**src/rtl/clock_pkg.sv**
```systemverilog
// Shared definitions for the digital clock: mode encoding, field widths and limits,
// and modulo-increment helpers for the hour and minute/second fields.
package clock_pkg;

  localparam int unsigned HR_W = 5;
  localparam int unsigned MS_W = 6;

  localparam logic [HR_W-1:0] HOURS_MAX   = 5'd23;
  localparam logic [MS_W-1:0] MIN_SEC_MAX = 6'd59;

  typedef enum logic [2:0] {
    MODE_RUN      = 3'd0,
    MODE_SET_HR   = 3'd1,
    MODE_SET_MIN  = 3'd2,
    MODE_SET_AHR  = 3'd3,
    MODE_SET_AMIN = 3'd4
  } mode_e;

  function automatic logic [HR_W-1:0] inc_hours(input logic [HR_W-1:0] v);
    return (v >= HOURS_MAX) ? '0 : v + 5'd1;
  endfunction

  function automatic logic [MS_W-1:0] inc_ms(input logic [MS_W-1:0] v);
    return (v >= MIN_SEC_MAX) ? '0 : v + 6'd1;
  endfunction

endpackage

```
**src/rtl/btn_debounce.sv**
```systemverilog
// Push-button conditioner: 2-flop synchronizer, stability counter, and a one-cycle
// pulse when the accepted (stable) level rises. Releases produce no pulse.
module btn_debounce #(
  parameter int unsigned DEBOUNCE_CYCLES = 1000000,
  parameter int unsigned CNT_W           = 20
) (
  input  logic clk,
  input  logic rst,
  input  logic i_btn,
  output logic o_press
);

  logic             r_s1;
  logic             r_s2;
  logic             r_stable;
  logic             r_press;
  logic [CNT_W-1:0] r_cnt;
  logic             w_done;

  assign w_done = (r_cnt == CNT_W'(DEBOUNCE_CYCLES - 1));

  always_ff @(posedge clk or posedge rst) begin
    if (rst) begin
      r_s1     <= 1'b0;
      r_s2     <= 1'b0;
      r_stable <= 1'b0;
      r_press  <= 1'b0;
      r_cnt    <= '0;
    end else begin
      r_s1    <= i_btn;
      r_s2    <= r_s1;
      r_press <= 1'b0;
      if (r_s2 == r_stable) begin
        r_cnt <= '0;
      end else if (w_done) begin
        // Pulse coincides with the first cycle the stable level reads 1.
        r_stable <= r_s2;
        r_press  <= r_s2;
        r_cnt    <= '0;
      end else begin
        r_cnt <= r_cnt + CNT_W'(1);
      end
    end
  end

  assign o_press = r_press;

endmodule

```
**src/rtl/clock_time_ctrl.sv**
```systemverilog
// Timekeeping and mode controller: HH:MM:SS counting off a 1 Hz input, button-driven
// set modes and a blink qualifier. Define ALARM_EN to add the alarm fields and states.
module clock_time_ctrl
  import clock_pkg::*;
#(
  parameter int unsigned DEBOUNCE_CYCLES = 1000000,
  parameter int unsigned CNT_W           = 20
) (
  input  logic       clk,
  input  logic       rst,
  input  logic       clk_1Hz,
  input  logic       btn_mode,
  input  logic       btn_inc,
  output logic [4:0] hours,
  output logic [5:0] minutes,
  output logic [5:0] seconds,
  output logic [2:0] mode,
  output logic       blink,
  output logic       sec_tick,
  output logic [4:0] alarm_hours,
  output logic [5:0] alarm_minutes,
  output logic       alarm
);

  logic       r_tick_s1;
  logic       r_tick_s2;
  logic       r_tick_hist;
  logic       r_sec_tick;
  logic       r_blink;
  mode_e      r_state;
  mode_e      w_state_nx;
  logic [4:0] r_hours;
  logic [4:0] w_hours_nx;
  logic [5:0] r_minutes;
  logic [5:0] w_min_nx;
  logic [5:0] r_seconds;
  logic [5:0] w_sec_nx;
  logic       w_mode_press;
  logic       w_inc_press;
  logic       w_inc_eff;
  logic       w_leave_set;

  btn_debounce #(
    .DEBOUNCE_CYCLES(DEBOUNCE_CYCLES),
    .CNT_W          (CNT_W)
  ) u_db_mode (
    .clk    (clk),
    .rst    (rst),
    .i_btn  (btn_mode),
    .o_press(w_mode_press)
  );

  btn_debounce #(
    .DEBOUNCE_CYCLES(DEBOUNCE_CYCLES),
    .CNT_W          (CNT_W)
  ) u_db_inc (
    .clk    (clk),
    .rst    (rst),
    .i_btn  (btn_inc),
    .o_press(w_inc_press)
  );

  // A simultaneous mode press swallows the increment.
  assign w_inc_eff = w_inc_press & ~w_mode_press;

  always_ff @(posedge clk or posedge rst) begin
    if (rst) begin
      r_tick_s1   <= 1'b0;
      r_tick_s2   <= 1'b0;
      r_tick_hist <= 1'b0;
      r_sec_tick  <= 1'b0;
      r_blink     <= 1'b0;
    end else begin
      r_tick_s1   <= clk_1Hz;
      r_tick_s2   <= r_tick_s1;
      r_tick_hist <= r_tick_s2;
      r_sec_tick  <= r_tick_s2 & ~r_tick_hist;
      r_blink     <= (r_state != MODE_RUN) & r_tick_s2;
    end
  end

  always_ff @(posedge clk or posedge rst) begin
    if (rst) r_state <= MODE_RUN;
    else     r_state <= w_state_nx;
  end

  always_comb begin
    w_state_nx = r_state;
    if (w_mode_press) begin
      unique case (r_state)
        MODE_RUN:      w_state_nx = MODE_SET_HR;
        MODE_SET_HR:   w_state_nx = MODE_SET_MIN;
`ifdef ALARM_EN
        MODE_SET_MIN:  w_state_nx = MODE_SET_AHR;
        MODE_SET_AHR:  w_state_nx = MODE_SET_AMIN;
        MODE_SET_AMIN: w_state_nx = MODE_RUN;
`else
        MODE_SET_MIN:  w_state_nx = MODE_RUN;
`endif
        default:       w_state_nx = MODE_RUN;
      endcase
    end
  end

  assign w_leave_set = w_mode_press && (r_state != MODE_RUN) && (w_state_nx == MODE_RUN);

  always_comb begin
    w_hours_nx = r_hours;
    w_min_nx   = r_minutes;
    w_sec_nx   = r_seconds;
    unique case (r_state)
      MODE_RUN: begin
        if (r_sec_tick) begin
          w_sec_nx = inc_ms(r_seconds);
          if (r_seconds == MIN_SEC_MAX) begin
            w_min_nx = inc_ms(r_minutes);
            if (r_minutes == MIN_SEC_MAX) w_hours_nx = inc_hours(r_hours);
          end
        end
      end
      MODE_SET_HR:  if (w_inc_eff) w_hours_nx = inc_hours(r_hours);
      MODE_SET_MIN: if (w_inc_eff) w_min_nx = inc_ms(r_minutes);
      default: ;
    endcase
    // Returning to RUN restarts the minute; any coincident tick is lost.
    if (w_leave_set) w_sec_nx = '0;
  end

  always_ff @(posedge clk or posedge rst) begin
    if (rst) begin
      r_hours   <= '0;
      r_minutes <= '0;
      r_seconds <= '0;
    end else begin
      r_hours   <= w_hours_nx;
      r_minutes <= w_min_nx;
      r_seconds <= w_sec_nx;
    end
  end

`ifdef ALARM_EN
  logic [4:0] r_ahr;
  logic [4:0] w_ahr_nx;
  logic [5:0] r_amin;
  logic [5:0] w_amin_nx;
  logic       r_silence;
  logic       w_silence_nx;
  logic       r_alarm;

  always_comb begin
    w_ahr_nx     = r_ahr;
    w_amin_nx    = r_amin;
    w_silence_nx = r_silence;
    if (w_inc_eff && (r_state == MODE_SET_AHR))  w_ahr_nx  = inc_hours(r_ahr);
    if (w_inc_eff && (r_state == MODE_SET_AMIN)) w_amin_nx = inc_ms(r_amin);
    if (w_min_nx != r_minutes)                              w_silence_nx = 1'b0;
    else if (w_inc_eff && (r_state == MODE_RUN) && r_alarm) w_silence_nx = 1'b1;
  end

  // Alarm is registered from next-state values so it tracks the time registers
  // without lag while still reading 0 during reset.
  always_ff @(posedge clk or posedge rst) begin
    if (rst) begin
      r_ahr     <= '0;
      r_amin    <= '0;
      r_silence <= 1'b0;
      r_alarm   <= 1'b0;
    end else begin
      r_ahr     <= w_ahr_nx;
      r_amin    <= w_amin_nx;
      r_silence <= w_silence_nx;
      r_alarm   <= (w_state_nx == MODE_RUN) && (w_hours_nx == w_ahr_nx) &&
                   (w_min_nx == w_amin_nx) && !w_silence_nx;
    end
  end

  assign alarm_hours   = r_ahr;
  assign alarm_minutes = r_amin;
  assign alarm         = r_alarm;
`else
  assign alarm_hours   = '0;
  assign alarm_minutes = '0;
  assign alarm         = 1'b0;
`endif

  assign hours    = r_hours;
  assign minutes  = r_minutes;
  assign seconds  = r_seconds;
  assign mode     = r_state;
  assign blink    = r_blink;
  assign sec_tick = r_sec_tick;

endmodule

```
**config.mk**
```make
export PLATFORM = ihp-sg13g2
export DESIGN_NAME = clock_time_ctrl
export DESIGN_NICKNAME = d
export VERILOG_FILES = /design/src/rtl/clock_pkg.sv /design/src/rtl/btn_debounce.sv /design/src/rtl/clock_time_ctrl.sv
export SDC_FILE = /design/constraint.sdc
export NUM_CORES = 1
export LEC_CHECK = 0
export ABC_AREA = 1
export BUFFER_PORTS_ARGS = -buffer_cell sg13g2_buf_2
export CORE_MARGIN = 17
export CORE_UTILIZATION = 34
export DETAILED_ROUTE_END_ITERATION = 16
export SYNTH_ARGS = -nofsm -noshare
export SYNTH_HDL_FRONTEND = slang
export SYNTH_SLANG_ARGS = --single-unit
```
**constraint.sdc**
```tcl
create_clock -name clk -period 2.5 [get_ports clk]
set_input_delay 0.375 -clock clk [delete_from_list [all_inputs] [get_ports clk]]
set_output_delay 0.375 -clock clk [all_outputs]
set_load 0.01 [all_outputs]
```
==> flow_summary.json, run 1 <==
{
  "drv_cap": 0,
  "antenna_found_initial": 0,
  "first_global_vias": 2487,
  "clock_sinks": 73,
  "dr.pass1.iters": 4,
  "syn_inst": 371,
  "min_period_ns": 1.76,
  "post-route-period-util_pct": 70.4,
  "yosysWarnings": 1,
  "dr_wl_metal4_um": 73,
  "grt_overflow": 0,
  "synth.area.top_cells": "dfrbpq_1 (60%), nor2_1 (9.1%), nor3_1 (5.9%), inv_1 (5.4%), nand2_1 (4.1%)",
  "n_fill_cell": 1065,
  "cts_hold_buf": 0,
  "cp-start-kind": "flop",
  "core-area_mm2": 0.0170,
  "power_density_mw_per_mm2": 388,
  "gr-usage-all-layers_pct": 4.56,
  "synthTopCellsByCount": "nor2_1 (75), dfrbpq_1 (73), inv_1 (59)",
  "drc": 0,
  "hold_violations": 0,
  "die-height_um": 167,
  "cts_tree": "built",
  "postCtsSetupRepairBufs": 0,
  "final_area_mm2": 0.00671,
  "cts_resized": 0,
  "start_util_pct": 35.2,
  "cts_max_path_buffers": 2,
  "synth_top_area_cell": "dfrbpq_1",
  "endpoint_kind": "flop",
  "avgRoutedWirePerCell_um": 19.7,
  "io_buffers": 26,
  "synth-main-ff-cell": "dfrbpq_1",
  "drv_fanout": 1,
  "crit_arrival_ns": 1.98,
  "fin_nets": 431,
  "hp-class": "input port to flop",
  "yosys_register_bits": 73,
  "clk_latency_ns": 0.34,
  "synth.cell_area_mm2": 0.00597,
  "die_w_um": 167,
  "outcome": "finished with violations",
  "area_delta_synth_final_pct": 12.4,
  "syn-mean-instance-area_um2": 16.1,
  "die-area_mm2": 0.0277,
  "irDropWorstVdd_mv": 3.36,
  "finClkSkew_ns": 0.00383,
  "ios": 39,
  "drt-initial-drc-count": 125,
  "finalSetupTns_ns": 0,
  "rsz0062_at_grt": "no",
  "drive_gt1_share_pct": 13.5,
  "final-max-slew-violation-count": 0,
  "synth.most_common_cell": "nor2_1",
  "routabilityCongestion": 0.492,
  "numCtsBuffers": 17,
  "p_leak_uw": 0.667,
  "rows": 34,
  "crit_type": "flop to flop",
  "grt_max_degree": 17,
  "synth_cell_types": 27,
  "grt_pass1_wl_um": 14500,
  "vias": 2449,
  "root_buffer": "buf_4",
  "setup_viol": 0,
  "metal2_length_um": 4540,
  "dr_wl_metal3_um": 3880,
  "required_ns": 2.72,
  "viasPerCell": 5.68,
  "slew_headroom_pct": 87.9,
  "hpwl_um": 6450,
  "seq_area_frac_synth_pct": 59.9,
  "top_layer": "Metal4",
  "path_max_fanout": 5,
  "tapCellCount": 0,
  "htree_levels": 4,
  "worst_pin_slew_ns": 0.304,
  "dpl_cell_area_mm2": 0.00628,
  "fmax_mhz": 568,
  "routed_wl_um": 8500,
  "ant_nets": 0,
  "clk_pin_slew_ns": 0.03,
  "yosysTopAreaCellShare_pct": 59.9,
  "antenna_cells": 0,
  "violations": "fanout limit"
}
[worst max-delay path, cell delays in order (launching register included)]
cell      delay, ns
dfrbpq_1       0.24
inv_8          0.04
nor3_2         0.14
nand4_1        0.19
nor3_2         0.16
nand3_1        0.17
nor3_2         0.15
nand3_1        0.16
nor3_2         0.17
nand2_1        0.11
nand2_1        0.06
a21oi_1        0.05
[cells in the final DEF (no fill, tap or decap), drive strengths merged]
master and n:
o21ai 9, xnor2 1, and4 1, nor4 4, nand2b 3, xor2 1, nor3 47, dfrbpq 73
tielo 12, nand2 36, a221oi 2, nor2 77, buf 56, and2 3, nand4 8, nor2b 3
a21oi 11, a22oi 2, nand3b 1, inv 68, nand3 12, and3 1
[sequential cells by signal, indices dropped and copies added (netlist names), 3 cells and up]
register         flops
mode                 3
u_db_inc.r_cnt      20
seconds              6
minutes              6
u_db_mode.r_cnt     20
hours                5
[stage by stage]
step                      setup WS [ns]  utilization (%)  hold WS (ns)  power [uW]  cells
final                             0.740             39.6         0.127        2600    431
after global routing              0.483             39.6        0.0949        2690    431
after CTS                         0.728             39.6         0.113        2620    431
after detailed placement          0.727             37.0         0.184        1810    407
after global placement            0.808             37.0         0.186        1810    407
after floorplan                   0.646                -         0.184        1760    382
[metal layers]
layer   vias up  GRT usage, %
Metal1     1343             -
Metal2     1088          11.6
Metal3       18          7.20
Metal4        0             0
Metal5        -             0
[cell type report]
type | count | area (um2) | area share [%]
Clock buffer | 17 | 392 | 5.84
Clock inverter | 7 | 38.1 | 0.568
Inverter | 61 | 347 | 5.16
Multi-Input combinational cell | 222 | 1940 | 28.9
Sequential cell | 73 | 3580 | 53.3
Tie cell | 12 | 87.1 | 1.30
Timing Repair Buffer | 39 | 332 | 4.95
[final timing paths]
check,depth (start not counted),startpoint,slack [ns],endpoint
max in group asynchronous,5,rst,1.51,mode[0]$_DFF_PP0_
setup / recovery,11,u_db_mode.r_cnt[2]$_DFF_PP0_,0.74,u_db_mode.r_cnt[19]$_DFF_PP0_
min in group asynchronous,2,rst,0.32,u_db_mode.r_cnt[17]$_DFF_PP0_
setup reg to reg,11,u_db_mode.r_cnt[2]$_DFF_PP0_,0.74,u_db_mode.r_cnt[19]$_DFF_PP0_
hold / removal,1,btn_mode,0.13,u_db_mode.r_s1$_DFF_PP0_
hold reg to reg,0,u_db_mode.r_s1$_DFF_PP0_,0.19,u_db_mode.r_s2$_DFF_PP0_
[logic make-up (layout without fill, tap and decap cells)]
logic type                after synthesis  in the layout  share of synthesized area, %
AOI/OAI and AO/OA                      24             24                          3.89
buffers and inverters                  75            124                          7.50
and+or+nand+nor                       196            196                          28.1
other                                   1             12                         0.122
xor gates and xnor gates                2              2                         0.486
DFF                                    73             73                          59.9
[power breakdown]
part           internal, uW  switching [uW]
Clock                   491             314
Sequential             1640            26.8
Combinational          50.2            74.6
Total                  2190             416
No activity file was read; power rests on OpenSTA's default activity.
==> run 2: changes to the inputs <==
==> constraint.sdc (replaced) <==
create_clock -name clk -period 1.4 [get_ports clk]
set_input_delay 0.21 -clock clk [delete_from_list [all_inputs] [get_ports clk]]
set_output_delay 0.21 -clock clk [all_outputs]
set_load 0.01 [all_outputs]
==> run 2 against run 1 <==
The run ends with fanout limit, setup timing unresolved; sequential share of layout area fell by 3.4 points; power rose by 82%; flip-flop and latch count did not move; die area did not move; fmax rose by 20%; clock skew rose by 0.00094 ns; utilization rose by 2.8 points; clock power rose by 87%; global-route usage rose by 0.28 points; largest cell class unchanged.
==> flow_summary.json, run 2 (synthesis results as in run 1) <==
{
  "setup_ws_ns": -0.0620,
  "viasPerCell": 5.46,
  "drt-initial-drc-count": 129,
  "drv_fanout": 1,
  "power_density_mw_per_mm2": 660,
  "setup_viol": 6,
  "n_fill_cell": 1028,
  "multi_input_area_mm2": 0.00200,
  "reg_top3": "u_db_inc.r_cnt: 20 flops, u_db_mode.r_cnt: 20 flops",
  "dr.pass1.iters": 6,
  "ant_nets": 0,
  "ios": 39,
  "start_util_pct": 35.2,
  "vias": 2617,
  "dp_slack_ns": -0.0410,
  "path_max_fanout": 4,
  "htree_levels": 4,
  "final_util_pct": 42.4,
  "io_buffers": 26,
  "die-height_um": 167,
  "clk_pin_slew_ns": 0.03,
  "grt_pass1_wl_um": 15500,
  "routabilityCongestion": 0.500,
  "numCtsBuffers": 17,
  "min_period_ns": 1.46,
  "violations": "fanout limit, setup timing",
  "cts_tree": "built",
  "drv_cap": 0,
  "cts_max_path_buffers": 2,
  "first_global_vias": 2752,
  "root_buffer": "buf_4",
  "regArea_mm2": 0.00358,
  "area_delta_synth_final_pct": 20.4,
  "clock_sinks": 73,
  "hpwl_um": 6640,
  "avgRoutedWirePerCell_um": 19.1,
  "final_cell_mix": "dfrbpq_1 (69), nor2_1 (68), inv_1 (62)",
  "slew_headroom_pct": 87.7,
  "crit_arrival_ns": 1.67,
  "p_leak_uw": 0.647,
  "gr-usage-all-layers_pct": 4.84,
  "rows": 34,
  "outcome": "finished with violations",
  "hold_violations": 0,
  "irDropWorstVdd_mv": 8.88,
  "die_w_um": 167,
  "drc": 0,
  "finClkSkew_ns": 0.00477,
  "crit_type": "flop to flop",
  "die-area_mm2": 0.0277,
  "hp-class": "input port to asynchronous set/reset pin",
  "antenna_found_initial": 0,
  "worst_pin_slew_ns": 0.308,
  "grt_max_degree": 17,
  "final-max-slew-violation-count": 0,
  "rsz0062_at_grt": "yes",
  "drive_gt1_share_pct": 17.5,
  "cp-start-kind": "flop",
  "required_ns": 1.61,
  "fin_nets": 472,
  "layout.cells.most_common": "dfrbpq_1",
  "fmax_mhz": 684,
  "clk_latency_ns": 0.34,
  "core-area_mm2": 0.0170,
  "grt_overflow": 0,
  "post-route-period-util_pct": 104,
  "antenna_cells": 0,
  "endpoint_kind": "flop",
  "routed_wl_um": 9140,
  "tapCellCount": 0
}
[run 2: worst paths after layout]
check	cells after the start	slack (ns)	start	endpoint
setup / recovery	10	-0.06	u_db_inc.r_cnt[1]$_DFF_PP0_	u_db_inc.r_cnt[19]$_DFF_PP0_
hold / removal	2	0.15	rst	u_db_mode.r_cnt[19]$_DFF_PP0_
setup reg to reg	10	-0.06	u_db_inc.r_cnt[1]$_DFF_PP0_	u_db_inc.r_cnt[19]$_DFF_PP0_
hold reg to reg	0	0.19	r_tick_s1$_DFF_PP0_	r_tick_s2$_DFF_PP0_
max in group asynchronous	4	0.87	rst	minutes[3]$_DFFE_PP0P_
min in group clk	0	0.19	r_tick_s1$_DFF_PP0_	r_tick_s2$_DFF_PP0_
[run 2: what timing repair did]
action / in CTS / in global routing
hold buffers: 3 / 0
pin swaps: 3 / 6
resized for setup: 1 / 18
setup buffers: 16 / 5
setup endpoints to repair: 7 / 26
hold endpoints to repair: 3 / 0
[run 2: worst max-delay path: stages, from the launching register on]
cell	delay [ns]
dfrbpq_1	0.20
nand2_2	0.07
nor3_2	0.11
nand4_1	0.16
nor3_2	0.11
nand3_1	0.12
nor3_2	0.09
nand3_1	0.16
nor3_2	0.15
nand3_1	0.10
a21oi_1	0.08
[run 2: cell type report]
cell class,instances,area share [%]
Sequential cell,73,49.8
Multi-Input combinational cell,222,27.9
Timing Repair Buffer,80,9.46
Clock buffer,24,6.16
Inverter,61,4.92
Tie cell,12,1.21
Clock inverter,7,0.530
[run 2: power by group]
part / internal [uW] / total [uW] / switching, uW
Combinational: 105 / 246 / 141
Clock: 932 / 1510 / 579
Sequential: 2940 / 2990 / 48.5
Total: 3980 / 4750 / 768
[run 2: per-layer routing]
layer,global-route usage (%),wire length (um)
Metal2,12.2,4990
Metal3,7.67,4040
Metal4,0.0657,105
Metal5,0,0
[run 2: per-stage QoR]
stage / instances / setup TNS [ns] / cell area (um2) / power (uW) / hold WS, ns
2_1_floorplan: 382 / -0.693 / 6060 / 3140 / 0.184
5_1_grt: 479 / -1.57 / 7190 / 4910 / 0.136
3_5_place_dp: 429 / -0.109 / 6470 / 3250 / 0.186
6_report: 479 / -0.181 / 7190 / 4750 / 0.150
3_3_place_gp: 429 / 0 / 6470 / 3240 / 0.186
4_1_cts: 479 / -0.0603 / 7120 / 4780 / 0.141
